File: config.mk
export PLATFORM = asap7
export DESIGN_NAME = mul_18x18_seq_flat
export DESIGN_NICKNAME = d
export VERILOG_FILES = /design/src/rtl/mul_18x18_seq_if.sv /design/src/rtl/mul_18x18_seq.sv /design/src/flat_wrapper.sv
export SDC_FILE = /design/constraint.sdc
export NUM_CORES = 1
export LEC_CHECK = 0
export BUFFER_PORTS_ARGS = -buffer_cell BUFx3_ASAP7_75t_R
export CORE_MARGIN = 1
export CORE_UTILIZATION = 28
export CORNER = TC
export CTS_CLUSTER_SIZE = 8
export DETAILED_ROUTE_END_ITERATION = 8
export PLACE_DENSITY_LB_ADDON = 0.08
export SLEW_MARGIN = 20
export SYNTH_ARGS = -nofsm -noshare
export SYNTH_HDL_FRONTEND = slang
export SYNTH_SLANG_ARGS = --single-unit
export TNS_END_PERCENT = 1
File: constraint.sdc
# times in ps, capacitances in fF
create_clock -name i_clk -period 1778 [get_ports i_clk]
set_input_delay 355.6 -clock i_clk [delete_from_list [all_inputs] [get_ports i_clk]]
set_output_delay 355.6 -clock i_clk [all_outputs]
set_load 3 [all_outputs]
File: src/rtl/mul_18x18_seq_if.sv
// Operand/result handshake bundle for the 18x18 sequential multiplier.
// Both sides use the same valid/ready rule: a transfer happens on a rising edge
// where valid and ready are both high. The producer holds valid and its data
// stable until then, and ready may depend on state but never on valid.
interface mul_18x18_seq_if;
  logic        i_valid;
  logic        o_ready;
  logic [17:0] i_a;
  logic [17:0] i_b;
  logic        o_valid;
  logic        i_ready;
  logic [35:0] o_product;
  logic        o_busy;

  modport slave (
    input  i_valid, i_a, i_b, i_ready,
    output o_ready, o_valid, o_product, o_busy
  );

  modport master (
    output i_valid, i_a, i_b, i_ready,
    input  o_ready, o_valid, o_product, o_busy
  );
endinterface

File: src/rtl/mul_18x18_seq.sv
// Shift-and-add unsigned 18x18 multiplier. One 36-bit ripple adder is reused
// once per cycle over exactly 18 iterations; the result waits in DONE until taken.

module add_36bits (
  input  logic [35:0] i_a,
  input  logic [35:0] i_b,
  input  logic        i_carry,
  output logic [35:0] o_data,
  output logic        o_carry
);
  logic [36:0] c;

  always_comb begin
    c      = '0;
    o_data = '0;
    c[0]   = i_carry;
    for (int i = 0; i < 36; i++) begin
      o_data[i] = i_a[i] ^ i_b[i] ^ c[i];
      c[i+1]    = (i_a[i] & i_b[i]) | (c[i] & (i_a[i] ^ i_b[i]));
    end
    o_carry = c[36];
  end
endmodule

module mul_18x18_seq (
  input  logic           i_clk,
  input  logic           i_rst,
  mul_18x18_seq_if.slave bus,
  output logic [1:0]     dbg_state,
  output logic           dbg_carry
);
  typedef enum logic [1:0] {
    IDLE = 2'd0,
    CALC = 2'd1,
    DONE = 2'd2
  } state_t;

  state_t      state;
  logic [35:0] mcand;
  logic [35:0] acc;
  logic [17:0] mplier;
  logic [4:0]  cnt;
  logic [35:0] sum;
  logic        add_carry;
  logic        add_en;
  logic [35:0] acc_next;
  logic        valid_q;
  logic        busy_q;
  logic [35:0] product_q;

  add_36bits u_add (
    .i_a    (acc),
    .i_b    (mcand),
    .i_carry(1'b0),
    .o_data (sum),
    .o_carry(add_carry)
  );

  assign add_en   = (state == CALC) & mplier[0];
  assign acc_next = add_en ? sum : acc;

  // Carry out can never be set for an 18x18 product; exposed only for checking.
  assign dbg_carry = add_carry & add_en;
  assign dbg_state = state;

  assign bus.o_ready   = (state == IDLE) & ~i_rst;
  assign bus.o_valid   = valid_q;
  assign bus.o_busy    = busy_q;
  assign bus.o_product = product_q;

  always_ff @(posedge i_clk or posedge i_rst) begin
    if (i_rst) begin
      state     <= IDLE;
      mcand     <= '0;
      mplier    <= '0;
      acc       <= '0;
      cnt       <= '0;
      valid_q   <= 1'b0;
      busy_q    <= 1'b0;
      product_q <= '0;
    end else begin
      case (state)
        IDLE: begin
          if (bus.i_valid) begin
            mcand  <= {18'b0, bus.i_a};
            mplier <= bus.i_b;
            acc    <= '0;
            cnt    <= '0;
            state  <= CALC;
            busy_q <= 1'b1;
          end
        end
        CALC: begin
          acc    <= acc_next;
          mcand  <= mcand << 1;
          mplier <= mplier >> 1;
          cnt    <= cnt + 5'd1;
          // The 18th iteration is folded into the product register directly.
          if (cnt == 5'd17) begin
            state     <= DONE;
            busy_q    <= 1'b0;
            valid_q   <= 1'b1;
            product_q <= acc_next;
          end
        end
        DONE: begin
          if (bus.i_ready) begin
            state   <= IDLE;
            valid_q <= 1'b0;
          end
        end
        default: begin
          state   <= IDLE;
          valid_q <= 1'b0;
          busy_q  <= 1'b0;
        end
      endcase
    end
  end
endmodule

File: src/flat_wrapper.sv
// flat-port wrapper written by rule: the top's interface ports become plain ports
module mul_18x18_seq_flat 
  (i_clk, i_rst, dbg_state, dbg_carry, bus_i_valid, bus_i_a, bus_i_b, bus_i_ready, bus_o_ready, bus_o_valid, bus_o_product, bus_o_busy);
  mul_18x18_seq_if bus_i ();
  input  logic i_clk;
  input  logic i_rst;
  output logic [1:0] dbg_state;
  output logic dbg_carry;
  input wire logic [$bits(bus_i.i_valid)-1:0] bus_i_valid;
  input wire logic [$bits(bus_i.i_a)-1:0] bus_i_a;
  input wire logic [$bits(bus_i.i_b)-1:0] bus_i_b;
  input wire logic [$bits(bus_i.i_ready)-1:0] bus_i_ready;
  output wire logic [$bits(bus_i.o_ready)-1:0] bus_o_ready;
  output wire logic [$bits(bus_i.o_valid)-1:0] bus_o_valid;
  output wire logic [$bits(bus_i.o_product)-1:0] bus_o_product;
  output wire logic [$bits(bus_i.o_busy)-1:0] bus_o_busy;
  assign bus_i.i_valid = bus_i_valid;
  assign bus_i.i_a = bus_i_a;
  assign bus_i.i_b = bus_i_b;
  assign bus_i.i_ready = bus_i_ready;
  assign bus_o_ready = bus_i.o_ready;
  assign bus_o_valid = bus_i.o_valid;
  assign bus_o_product = bus_i.o_product;
  assign bus_o_busy = bus_i.o_busy;
  mul_18x18_seq u_core (.i_clk(i_clk), .i_rst(i_rst), .bus(bus_i), .dbg_state(dbg_state), .dbg_carry(dbg_carry));
endmodule
## After elaboration in Yosys (flattened, before gate mapping)

Cells that the tools add are included.

- Reduce and logical (&&, ||, !) cells: 7
- Div/mod/pow operators: 0
- Bitwise logic cells: 183
- Eq/ne operators: 6
- Order comparisons: 0
- Multiplexer cells: 19
- Shifts and indexed selects: 0
- Multiply operators: 0
- Add/subtract/negate cells: 1

Operator list:

| cell | count |
|---|---|
| $pmux W36 S2 | 2 |
| $mux W36 | 3 |
| $and A1 B1 Y1 | 74 |
| $xor A1 B1 Y1 | 71 |
| $pmux W18 S2 | 1 |
| $or A1 B1 Y1 | 35 |
| $mux W18 | 1 |
| $pmux W5 S2 | 1 |
| $reduce_and A3 Y1 | 3 |
| $mux W2 | 3 |
| $ne A2 B2 Y1 const B | 3 |
| $pmux W1 S3 | 2 |
| $pmux W2 S3 | 1 |
| $add A5 B1 Y5 const B | 1 |
| $eq A5 B5 Y1 const B | 1 |
| $mux W5 | 1 |
| $mux W1 | 4 |
| $reduce_and A2 Y1 | 2 |
| $not A1 Y1 | 3 |
| $eq A2 B1 Y1 const B | 1 |
| $eq A2 B2 Y1 const B | 1 |
| $logic_not A2 Y1 | 1 |
| $reduce_bool A2 Y1 | 1 |

- Word-level logic and storage cells: 224
- Memory bits (read-only): 0
- Memory bits (writable): 0
- Latch bits: 0
- Flip-flop bits (word level): 135
- Memories: 0

## Logic depth before layout (Yosys ltp)

Gate-level depths: netlist (run 1).

- Depth in word-level cells: 72
- Depth in mapped cells: 72

## Modules after synthesis

Synthesis (run 1) repeated with hierarchy kept, for this count alone.

- Cells, all modules: 789
- Area total of the unflattened synthesis: 110.298 um^2

By module, submodules not included:

| module | instances | area each (um^2) | sequential area each (um^2) | cells each |
|---|---|---|---|---|
| mul_18x18_seq | 1 | 97.701 | 51.176 | 681 |
| add_36bits | 1 | 12.597 | 0.000 | 108 |

## Worst setup path after synthesis (run 1)

OpenSTA, ideal clock, no wires.

- Path kind: reg-to-output
- From: register u_core.mcand[0]
- To: output port dbg_carry
- Data arrival time: 1,550.7 ps
- Path buffers: 0
- Stages on the path, launching flop included: 72
- Required time: 1,422.4 ps
- Slack: -128.3 ps
- Cell sequence: DFFASRHQNx1 -> NOR2x1 -> FAx1 -> INVx1 -> FAx1 -> INVx1 -> FAx1 -> INVx1 -> FAx1 -> INVx1 -> FAx1 -> INVx1 -> FAx1 -> INVx1 -> FAx1 -> INVx1 -> FAx1 -> INVx1 -> (+36 left out) -> FAx1 -> INVx1 -> FAx1 -> INVx1 -> FAx1 -> INVx1 -> FAx1 -> INVx1 -> FAx1 -> INVx1 -> FAx1 -> INVx1 -> FAx1 -> INVx1 -> FAx1 -> INVx1 -> FAx1 -> NOR2x1

- Longest elaborated chain between the ends: 72

Ends and longest elaborated chain:

| element | line | source |
|---|---|---|
| start: declaration | mul_18x18_seq.sv:39 | `logic [35:0] mcand;` |
| start signal: assignment | mul_18x18_seq.sv:85 | `mcand <= {18'b0, bus.i_a};` |
| start signal: assignment | mul_18x18_seq.sv:95 | `mcand <= mcand << 1;` |
| $and A1 B1 Y1 (2 in a row) | mul_18x18_seq.sv:19 | `c[i+1] = (i_a[i] & i_b[i]) \| (c[i] & (i_a[i] ^ i_b[i]));` |
| $or A1 B1 Y1 | mul_18x18_seq.sv:19 |  |
| $and A1 B1 Y1 | mul_18x18_seq.sv:19 |  |
| $or A1 B1 Y1 | mul_18x18_seq.sv:19 |  |
| $and A1 B1 Y1 | mul_18x18_seq.sv:19 |  |
| $or A1 B1 Y1 | mul_18x18_seq.sv:19 |  |
| $and A1 B1 Y1 | mul_18x18_seq.sv:19 |  |
| $or A1 B1 Y1 | mul_18x18_seq.sv:19 |  |
| (+55 left out) | -- |  |
| $or A1 B1 Y1 | mul_18x18_seq.sv:19 |  |
| $and A1 B1 Y1 | mul_18x18_seq.sv:19 |  |
| $or A1 B1 Y1 | mul_18x18_seq.sv:19 |  |
| $and A1 B1 Y1 | mul_18x18_seq.sv:19 |  |
| $or A1 B1 Y1 | mul_18x18_seq.sv:19 |  |
| $and A1 B1 Y1 | mul_18x18_seq.sv:19 |  |
| $or A1 B1 Y1 | mul_18x18_seq.sv:19 |  |
| $and A1 B1 Y1 | mul_18x18_seq.sv:63 | `assign dbg_carry = add_carry & add_en;` |
| end: declaration | flat_wrapper.sv:8 | `output logic dbg_carry;` |

Every way passes these cells.

## Worst setup path after layout (run 1)

- From: register u_core.acc[0]
- To: output port dbg_carry

- Longest elaborated chain between the ends: 72

Ends and longest elaborated chain:

| element | line | source |
|---|---|---|
| start: declaration | mul_18x18_seq.sv:40 | `logic [35:0] acc;` |
| start signal: assignment | mul_18x18_seq.sv:94 | `acc <= acc_next;` |
| $and A1 B1 Y1 (2 in a row) | mul_18x18_seq.sv:19 |  |
| $or A1 B1 Y1 | mul_18x18_seq.sv:19 |  |
| $and A1 B1 Y1 | mul_18x18_seq.sv:19 |  |
| $or A1 B1 Y1 | mul_18x18_seq.sv:19 |  |
| $and A1 B1 Y1 | mul_18x18_seq.sv:19 |  |
| $or A1 B1 Y1 | mul_18x18_seq.sv:19 |  |
| $and A1 B1 Y1 | mul_18x18_seq.sv:19 |  |
| $or A1 B1 Y1 | mul_18x18_seq.sv:19 |  |
| (+55 left out) | -- |  |
| $or A1 B1 Y1 | mul_18x18_seq.sv:19 |  |
| $and A1 B1 Y1 | mul_18x18_seq.sv:19 |  |
| $or A1 B1 Y1 | mul_18x18_seq.sv:19 |  |
| $and A1 B1 Y1 | mul_18x18_seq.sv:19 |  |
| $or A1 B1 Y1 | mul_18x18_seq.sv:19 |  |
| $and A1 B1 Y1 | mul_18x18_seq.sv:19 |  |
| $or A1 B1 Y1 | mul_18x18_seq.sv:19 |  |
| $and A1 B1 Y1 | mul_18x18_seq.sv:63 |  |

Every way passes these cells.

==> out/metrics.yaml, run 1 <==
nFillCells: 1914
ios: 82
r2r-start: "u_core.acc[0]$_DFFE_PP0P_"
clockBufferDepth: 2
vias_per_cell: 6.50
maxCapViolCount: 0
final_util_pct: 33.5
insertion_delay_ps: 86
synth-seq-cells: 135
drc: 0
grt_pass1_wl_um: 3730
violations: "negative setup slack"
wl_m2_um: 1060
crit_top_cell: "FAx1"
fmax_mhz: 516
skew_ps: 6.07
area_delta_synth_final_pct: 17.8
cts.sinks: 135
timing.rr.end: "u_core.bus.o_product[35]$_DFFE_PP0P_"
cts_tree: "built"
grt_max_degree: 111
swShare_pct: 41.6
leakagePower_uw: 0.0811
synth_common_cells: "INVx1 (186), DFFASRHQNx1 (135), AO21x1 (79), OAI21x1 (39), OR3x1 (37)"
first_pass_iters: 4
cp_slowest_cell: "DFFASRHQNx1"
wl_m4_um: 111
port_buffers: 81
cts.htree.levels: 4
gp_congestion: 0.516
die_x_um: 21.7
start_kind: "register"
power_frac_seq_pct: 28.9
groute.usage.overall_pct: 6.25
slowest_delay_ps: 62
slew_violations: 0
yosysMostFrequentCell: "INVx1"
worst-r2r-setup-slack_ps: 211
slew_headroom_pct: 34.2
syn_area_sq_um: 108
syn_area_per_cell_sq_um: 0.144
ir_worst_vdd_mv: 1.48
hpwl_um: 1450
tightest_slew_ps: 210
ys_warn_count: 1
wl_per_cell_um: 2.13
dieHeight_um: 21.7
core_area_sq_um: 381
synth_top_area_share_pct: 47.3
n_antenna_cell: 0
fin_nets: 1025
endpoint_kind: "output port"
grt-ovfl-total: 0
wl_m3_um: 1140
crit_required_ps: 1422
pwr-share-clk_pct: 15.8
drt-total-wl_um: 2350
synthTopCellsByArea: "DFFASRHQNx1 (47%), INVx1 (7.5%), FAx1 (6.6%), AO21x1 (6.4%), OAI22x1 (4.7%)"
vias: 7190
p_sw_uw: 254
cp.arrival_ps: 1582
finalSetupViolations: 1
crit_fanout: 2
grt_pass1_vias: 6766
power_frac_comb_pct: 55.3
period_needed_ps: 1937
cts_buffers: 17
syn_inst: 752
endpoint: "dbg_carry"
internal_power_uw: 357
ant_nets: 0
status: "finished, violations left"
crit_type: "reg -> out"
dieArea_sq_um: 469
timing.final.crit_share_pct: 109
drt-initial-drc-count: 160
synth.distinct_cells: 29
clkTransAtPathRegs_ps: 15
cts-root-buf: "BUFx4"
reg2reg_depth: 72
yosys.area.top_type: "DFFASRHQNx1"
async_flop_share_pct: 100
fp-row-count: 72
initial_core_util_pct: 28.4
p_per_area_nw_per_um2: 4790
total_power_uw: 611
drive_gt1_share_pct: 22.3
rsz0062_at_grt: "true"
cts_hold_buf: 0
hold_violations: 0
synth_flop_cell: "DFFASRHQNx1"
seq_area_frac_synth_pct: 47.3
hp-class: "reg -> reg"
critPathLaunch: "u_core.acc[0]$_DFFE_PP0P_"
fin_ws_ps: -159
==> flip-flops by register name (all words and copies together) (netlist names) <==
register	flops
u_core.bus.o_busy	1
u_core.bus.o_product	36
u_core.dbg_state	2
u_core.acc	36
u_core.mcand	36
u_core.bus.o_valid	1
u_core.cnt	5
u_core.mplier	18
==> through the flow <==
| step | cells | cell area, sq um | setup slack, ps | setup TNS [ps] | hold WS [ps] |
|---|---|---|---|---|---|
| final | 1107 | 128 | -159 | -159 | 56.4 |
| after global routing | 1107 | 128 | -277 | -277 | 58.3 |
| after CTS | 1104 | 127 | -191 | -191 | 56.7 |
| after detailed placement | 1071 | 121 | -97.6 | -97.6 | 57.0 |
| after floorplan | 886 | 114 | -25.9 | -25.9 | 54.8 |
| after global placement | 1071 | 121 | -96.3 | -96.3 | 56.3 |
==> power by group through the flow <==
stage                     Clock [uW]  Combinational [uW]  Sequential [uW]
after floorplan                    0                 307              174
after global placement             0                 340              179
after detailed placement           0                 341              179
after CTS                       98.8                 342              177
after global routing             102                 358              180
final                           96.7                 338              176
==> per-layer routing <==
| metal | up-vias | part of all wire (%) | global-route usage (%) |
|---|---|---|---|
| M1 | 2628 | - | - |
| M2 | 4271 | 45 | 15.3 |
| M3 | 238 | 48 | 11.9 |
| M4 | 53 | 4.7 | 1.84 |
| M5 | 0 | 2.1 | 1.63 |
| M6 | 0 | 0 | 0 |
| M7 | - | 0 | 0 |
==> layout make-up <==
cell class / count / area (sq um) / area share, %
Sequential cell: 135 / 51.2 / 40.1
Multi-Input combinational cell: 375 / 43.3 / 34.0
Timing Repair Buffer: 98 / 9.04 / 7.09
Inverter: 188 / 8.34 / 6.54
Tie cell: 135 / 5.90 / 4.63
Clock buffer: 29 / 5.26 / 4.13
Tap cell: 144 / 4.20 / 3.29
Clock inverter: 3 / 0.248 / 0.194
==> layout by cell type (no fill, tap or decap), types with 2 or more instances in the layout <==
master / count
AO32x1: 20
OAI22x1: 35
OAI21x1: 39
OR3x1: 37
AO22x1: 4
AND3x1: 5
BUFx2: 4
BUFx3: 95
OA21x2: 5
INVx1: 185
BUFx10: 23
AO21x1: 78
FAx1: 35
TIEHIx1: 135
OR2x2: 2
DFFASRHQNx1: 135
INVx3: 3
OA211x2: 34
INVx4: 2
NOR2x1: 3
AOI21x1: 36
AND2x2: 36
==> cells by family (layout without fill, tap and decap cells) <==
family                     Yosys count  after routing  share of synthesized area, %
AOI/OAI and AO/OA                  252            252                          25.9
xor gates and xnor gates             1              1                         0.148
adders and majority gates           35             35                          6.60
buffers and inverters              241            318                          12.7
DFF                                135            135                          47.3
other                                1            135                        0.0404
and+or+nand+nor                     87             87                          7.32
==> worst min path at each step <==
| stage | start | end | slack, ps | cells past startpoint |
|---|---|---|---|---|
| global placement | u_core.cnt[4]$_DFFE_PP0P_ | u_core.cnt[4]$_DFFE_PP0P_ | 56 | 1 |
| finish | u_core.cnt[4]$_DFFE_PP0P_ | u_core.cnt[4]$_DFFE_PP0P_ | 56 | 1 |
| floorplan | u_core.cnt[4]$_DFFE_PP0P_ | u_core.cnt[4]$_DFFE_PP0P_ | 55 | 1 |
| global route | u_core.mplier[14]$_DFFE_PP0P_ | u_core.mplier[14]$_DFFE_PP0P_ | 58 | 1 |
| CTS | u_core.cnt[4]$_DFFE_PP0P_ | u_core.cnt[4]$_DFFE_PP0P_ | 57 | 1 |
| detailed placement | u_core.cnt[4]$_DFFE_PP0P_ | u_core.cnt[4]$_DFFE_PP0P_ | 57 | 1 |
==> repair_timing <==
| action | in CTS | in global routing |
|---|---|---|
| setup endpoints to repair | 1 | 1 |
| setup buffers | 1 | 1 |
| gates resized for setup | 0 | 0 |
==> critical path: cells and delay by family (launching register included) <==
family	cells	cell delay, ps
adders and majority gates	35	790
DFF	1	62
buffers and inverters	35	605
and+or+nand+nor	2	35
Note: power is estimated with default switching activity, not from simulation.
==> inputs of run 2 (changes only) <==
CTS_CLUSTER_DIAMETER = 15   (was default)
CTS_CLUSTER_SIZE = 30   (was 8)
PLACE_DENSITY_LB_ADDON = default   (was 0.08)
==> out/metrics.yaml, run 2 (synthesis gave the netlist of run 1 again) <==
status: "finished, violations left"
violations: "negative setup slack"
cts-root-buf: "BUFx4"
maxCapViolCount: 0  # unchanged
hp-class: "reg -> reg"
grt-ovfl-total: 0  # unchanged
crit_fanout: 2  # unchanged
cts_tree: "built"
start_kind: "register"
drc: 0  # unchanged
groute.usage.overall_pct: 5.78  # -0.47 points
hold_violations: 0  # unchanged
rsz0062_at_grt: "true"
crit_required_ps: 1422  # about the same
dieArea_sq_um: 469  # unchanged
endpoint_kind: "output port"
ios: 82  # unchanged
layout_common_cells: "INVx1 (185), DFFASRHQNx1 (135), TIEHIx1 (135)"
die_x_um: 21.7  # unchanged
hold_ws_ps: 55.8  # -0.630 ps
initial_core_util_pct: 28.4  # unchanged
fin_ws_ps: -156  # +2.69 ps
ant_nets: 0  # unchanged
gp_congestion: 0.514  # -0.27%
ir_worst_vdd_mv: 1.08  # -27%
drive_gt1_share_pct: 22.4  # +0.081 points
dieHeight_um: 21.7  # unchanged
finalSetupViolations: 1  # unchanged
path_depth: 72  # unchanged
cts_buffers: 17  # unchanged
reg2reg_depth: 72  # unchanged
cp_top_family: "adder cells"
total_power_uw: 598  # -2.2%
skew_ps: 7.10  # +1.03 ps
tightest_slew_ps: 212  # +1.85 ps
core_area_sq_um: 381  # unchanged
clockBufferDepth: 2  # unchanged
slew_headroom_pct: 33.7  # -0.58 points
final_common_cell: "INVx1"
slowest_delay_ps: 63  # about the same
vias_per_cell: 6.49  # about the same
cts_hold_buf: 0  # unchanged
first_pass_iters: 4  # unchanged
drt-total-wl_um: 2160  # -8.2%
grt_max_degree: 80  # -28%
crit_top_cell: "FAx1"
n_antenna_cell: 0  # unchanged
crit_type: "reg -> out"
worstHoldPathCells: 1  # unchanged
register_area_sq_um: 51.2  # unchanged
period_needed_ps: 1934  # -2.69 ps
leakagePower_uw: 0.0810  # -0.15%
cts_resized: 0  # unchanged
p_per_area_nw_per_um2: 4700  # -1.8%
fin_nets: 1027  # +0.20%
hpwl_um: 1420  # -2.0%
area_delta_synth_final_pct: 17.4
grt_pass1_wl_um: 3530  # -5.3%
slew_violations: 0  # unchanged
cts.sinks: 135  # unchanged
nFillCells: 1816  # -5.1%
port_buffers: 81  # unchanged
cp.arrival_ps: 1579  # -3 ps
path_buf_inv: 35  # unchanged
multi_input_area_sq_um: 43.3  # unchanged
insertion_delay_ps: 85  # about the same
cts.htree.levels: 4  # unchanged
vias: 7196  # +0.083%
fmax_mhz: 517  # +0.14%
cp_slowest_cell: "DFFASRHQNx1"
clkTransAtPathRegs_ps: 16  # about the same
timing.final.crit_share_pct: 109  # -0.15 points
grt_pass1_vias: 6814  # +0.71%
fp-row-count: 72  # unchanged
drt-initial-drc-count: 181  # +13%
wl_per_cell_um: 1.95  # -8.3%
[run 2: changes by cell type in the layout (fill, tap and decap cells not counted)]
| cell | previous run | this run |
|---|---|---|
| BUFx8 | 1 | 0 |
| INVx3 | 3 | 7 |
| INVx5 | 1 | 3 |
| INVx4 | 2 | 4 |
| BUFx6f | 1 | 0 |
| BUFx2 | 4 | 2 |
| BUFx10 | 23 | 20 |
[run 2: layout make-up]
class / instances / area share, %
timing repair buffer: 100 / 7.48
sequential: 135 / 40.3
clock buffer: 20 / 2.92
inverter: 188 / 6.56
tie: 135 / 4.65
clock inverter: 11 / 0.723
multi-input combinational: 375 / 34.1
tap: 144 / 3.30
[run 2: worst register-to-register path, delay by kind of cell (launching register included)]
family | cells | stage delay [ps]
adder cells (fa/ha/maj) | 35 | 830
AO/OA/AOI/OAI | 2 | 46
AND/OR/NAND/NOR | 1 | 19
buffers and inverters | 34 | 583
flip-flops | 1 | 63
[run 2: what timing repair did]
| item | 4_1_cts | 5_1_grt |
|---|---|---|
| gates cloned | 0 | 0 |
| setup buffers | 2 | 0 |
| pin swaps | 0 | 0 |
| setup endpoints to repair | 1 | 1 |
[run 2: path summary, 6_finish.rpt]
kind | start | end | slack (ps)
max reg2reg | u_core.mcand[0]$_DFFE_PP0P_ | u_core.bus.o_product[35]$_DFFE_PP0P_ | 218
max | u_core.mcand[0]$_DFFE_PP0P_ | dbg_carry | -156
max in group asynchronous | i_rst | u_core.mplier[6]$_DFFE_PP0P_ | 1301
min | u_core.cnt[4]$_DFFE_PP0P_ | u_core.cnt[4]$_DFFE_PP0P_ | 56
min reg2reg | u_core.cnt[4]$_DFFE_PP0P_ | u_core.cnt[4]$_DFFE_PP0P_ | 56
min in group asynchronous | i_rst | u_core.bus.o_product[21]$_DFFE_PP0P_ | 308
[run 2: metrics by stage]
| stage | setup TNS (ps) | instance area, sq um | cells | util (%) | worst slack (ps) |
|---|---|---|---|---|---|
| after floorplan | -25.9 | 114 | 886 | - | -25.9 |
| after global placement | -89.3 | 121 | 1070 | 31.8 | -89.3 |
| after detailed placement | -86.6 | 122 | 1073 | 32.0 | -86.6 |
| after CTS | -183 | 127 | 1106 | 33.2 | -183 |
| after global routing | -290 | 127 | 1108 | 33.4 | -290 |
| final | -156 | 127 | 1108 | 33.4 | -156 |
[run 2: per-layer routing]
layer  up-vias  global-route usage [%]  wire (um)
M1        2630                       -          -
M2        4187                    13.7        878
M3         335                    11.4       1070
M4          44                    1.85        164
M5           0                    1.43         43
M6           0                       0          0
M7           -                       0          0
[run 2: power by group]
group	leakage (uW)	total (uW)	switching (uW)	internal, uW
combinational	0.0521	338	186	152
clock	0.00652	83.1	37.7	45.5
sequential	0.0223	176	30.7	146
==> inputs of run 3 (changes only) <==
BUFFER_PORTS_ARGS = default   (was -buffer_cell BUFx3_ASAP7_75t_R)
CAP_MARGIN = 20   (was default)
DONT_BUFFER_PORTS = 1   (was default)
==> out/metrics.yaml, run 3 (synthesis gave the netlist of run 1 again) <==
status: "finished, violations left"
violations: "negative setup slack"
vias_per_cell: 6.73  # +3.6%
worst-r2r-setup-slack_ps: 221  # +3 ps
start_kind: "register"
insertion_delay_ps: 86  # about the same
dieHeight_um: 21.7  # unchanged
grt_max_degree: 116  # +45%
drc: 0  # unchanged
cts.htree.levels: 4  # unchanged
drt-total-wl_um: 2180  # +0.93%
grt-ovfl-total: 0  # unchanged
leakagePower_uw: 0.0699  # -14%
first_pass_iters: 4  # unchanged
clockBufferDepth: 2  # unchanged
layout_common_cells: "INVx1 (185), DFFASRHQNx1 (135), TIEHIx1 (135)"
crit_fanout: 2  # unchanged
hold_ws_ps: 56.0  # +0.238 ps
cts-root-buf: "BUFx4"
vias: 6887  # -4.3%
area_delta_synth_final_pct: 10.7
crit_required_ps: 1422  # about the same
die_x_um: 21.7  # unchanged
rsz0062_at_grt: "true"
cts.sinks: 135  # unchanged
grt_pass1_wl_um: 3470  # -1.9%
final_common_cell: "INVx1"
wl_per_cell_um: 2.13  # +9.2%
cp.arrival_ps: 1566  # -13 ps
slowest_delay_ps: 61  # about the same
ir_worst_vdd_mv: 0.975  # -9.7%
ios: 82  # unchanged
drive_gt1_share_pct: 15.0  # -7.4 points
port_buffers: 0  # -100%
maxCapViolCount: 0  # unchanged
slew_headroom_pct: 34.6  # +0.91 points
crit_type: "reg -> out"
drt-initial-drc-count: 191  # +5.5%
dieArea_sq_um: 469  # unchanged
fin_ws_ps: -143  # +13.0 ps
period_needed_ps: 1921  # -13.0 ps
gp_congestion: 0.513  # -0.21%
slew_violations: 0  # unchanged
n_antenna_cell: 0  # unchanged
initial_core_util_pct: 28.4  # unchanged
cts_tree: "built"
grt_pass1_vias: 6614  # -2.9%
fmax_mhz: 520  # +0.68%
endpoint_kind: "output port"
ant_nets: 0  # unchanged
skew_ps: 6.83  # -0.266 ps
hold_violations: 0  # unchanged
groute.usage.overall_pct: 5.78  # -0.0081 points
clkTransAtPathRegs_ps: 17  # +2 ps
final_util_pct: 31.4  # -1.9 points
hp-class: "reg -> reg"
timing.final.crit_share_pct: 108  # -0.73 points
finalSetupViolations: 1  # unchanged
tns_ps: -143  # +13.0 ps
tightest_slew_ps: 209  # -2.92 ps
fp-row-count: 72  # unchanged
cts_setup_buffers: 0  # -2
cp_slowest_cell: "DFFASRHQNx1"
crit_top_cell: "FAx1"
placed_cells: 991  # -7.6%
hpwl_um: 1390  # -2.6%
cts_hold_buf: 0  # unchanged
cts_buffers: 17  # unchanged
p_per_area_nw_per_um2: 4850  # +3.0%
fin_nets: 943  # -8.2%
core_area_sq_um: 381  # unchanged
finalNonFillerCells: 1024  # -7.6%
[run 3: cell types whose count changed in the layout (fill, tap and decap cells not counted), sizes merged]
cell,before,now
BUF,120,35
CKINVDC,0,1
[run 3: area by class of cell]
cell class | count | area (sq um)
Sequential cell | 135 | 51.2
Clock inverter | 12 | 1.37
Tie cell | 135 | 5.90
Multi-Input combinational cell | 375 | 43.3
Clock buffer | 19 | 3.72
Timing Repair Buffer | 16 | 1.78
Inverter | 188 | 8.34
Tap cell | 144 | 4.20
Fill cell | 1787 | 261
[run 3: what timing repair did]
item,in CTS,in global routing
setup endpoints to repair,1,1
gates resized for setup,0,0
pin swaps,0,0
[run 3: worst paths after layout]
kind	depth (start not counted)	from	end
worst max register to register	72	u_core.acc[0]$_DFFE_PP0P_	u_core.bus.o_product[35]$_DFFE_PP0P_
worst max-delay path	71	u_core.acc[0]$_DFFE_PP0P_	dbg_carry
min in group asynchronous	1	i_rst	u_core.bus.o_product[18]$_DFFE_PP0P_
max in group asynchronous	2	i_rst	u_core.acc[13]$_DFFE_PP0P_
worst min register to register	1	u_core.cnt[4]$_DFFE_PP0P_	u_core.cnt[4]$_DFFE_PP0P_
worst min-delay path	1	u_core.cnt[4]$_DFFE_PP0P_	u_core.cnt[4]$_DFFE_PP0P_
[run 3: metal layers]
metal / global-route usage [%] / wire length [um]
M2: 12.9 / 855
M3: 11.9 / 1100
M4: 1.98 / 176
M5: 1.42 / 44
M6: 0 / 0
M7: 0 / 0
[run 3: per-stage QoR]
| stage | cell area (sq um) | worst slack [ps] | total power, uW |
|---|---|---|---|
| 2_1_floorplan | 114 | -25.9 | 481 |
| 3_3_place_gp | 114 | -70.8 | 495 |
| 3_5_place_dp | 114 | -71.3 | 498 |
| 4_1_cts | 119 | -170 | 585 |
| 5_1_grt | 120 | -262 | 607 |
| 6_report | 120 | -143 | 581 |
[run 3: power breakdown]
part | leakage [uW] | internal, uW | switching [uW]
combinational | 0.0406 | 135 | 183
clock | 0.00693 | 46.8 | 40.1
sequential | 0.0223 | 146 | 29.8
[run 3: worst max-delay path: cells and delay by family, from the launching register on]
kind,cells,cell delay [ps]
adder cells (fa/ha/maj),35,788
AND/OR/NAND/NOR,2,47
buffers and inverters,34,581
flip-flops,1,61
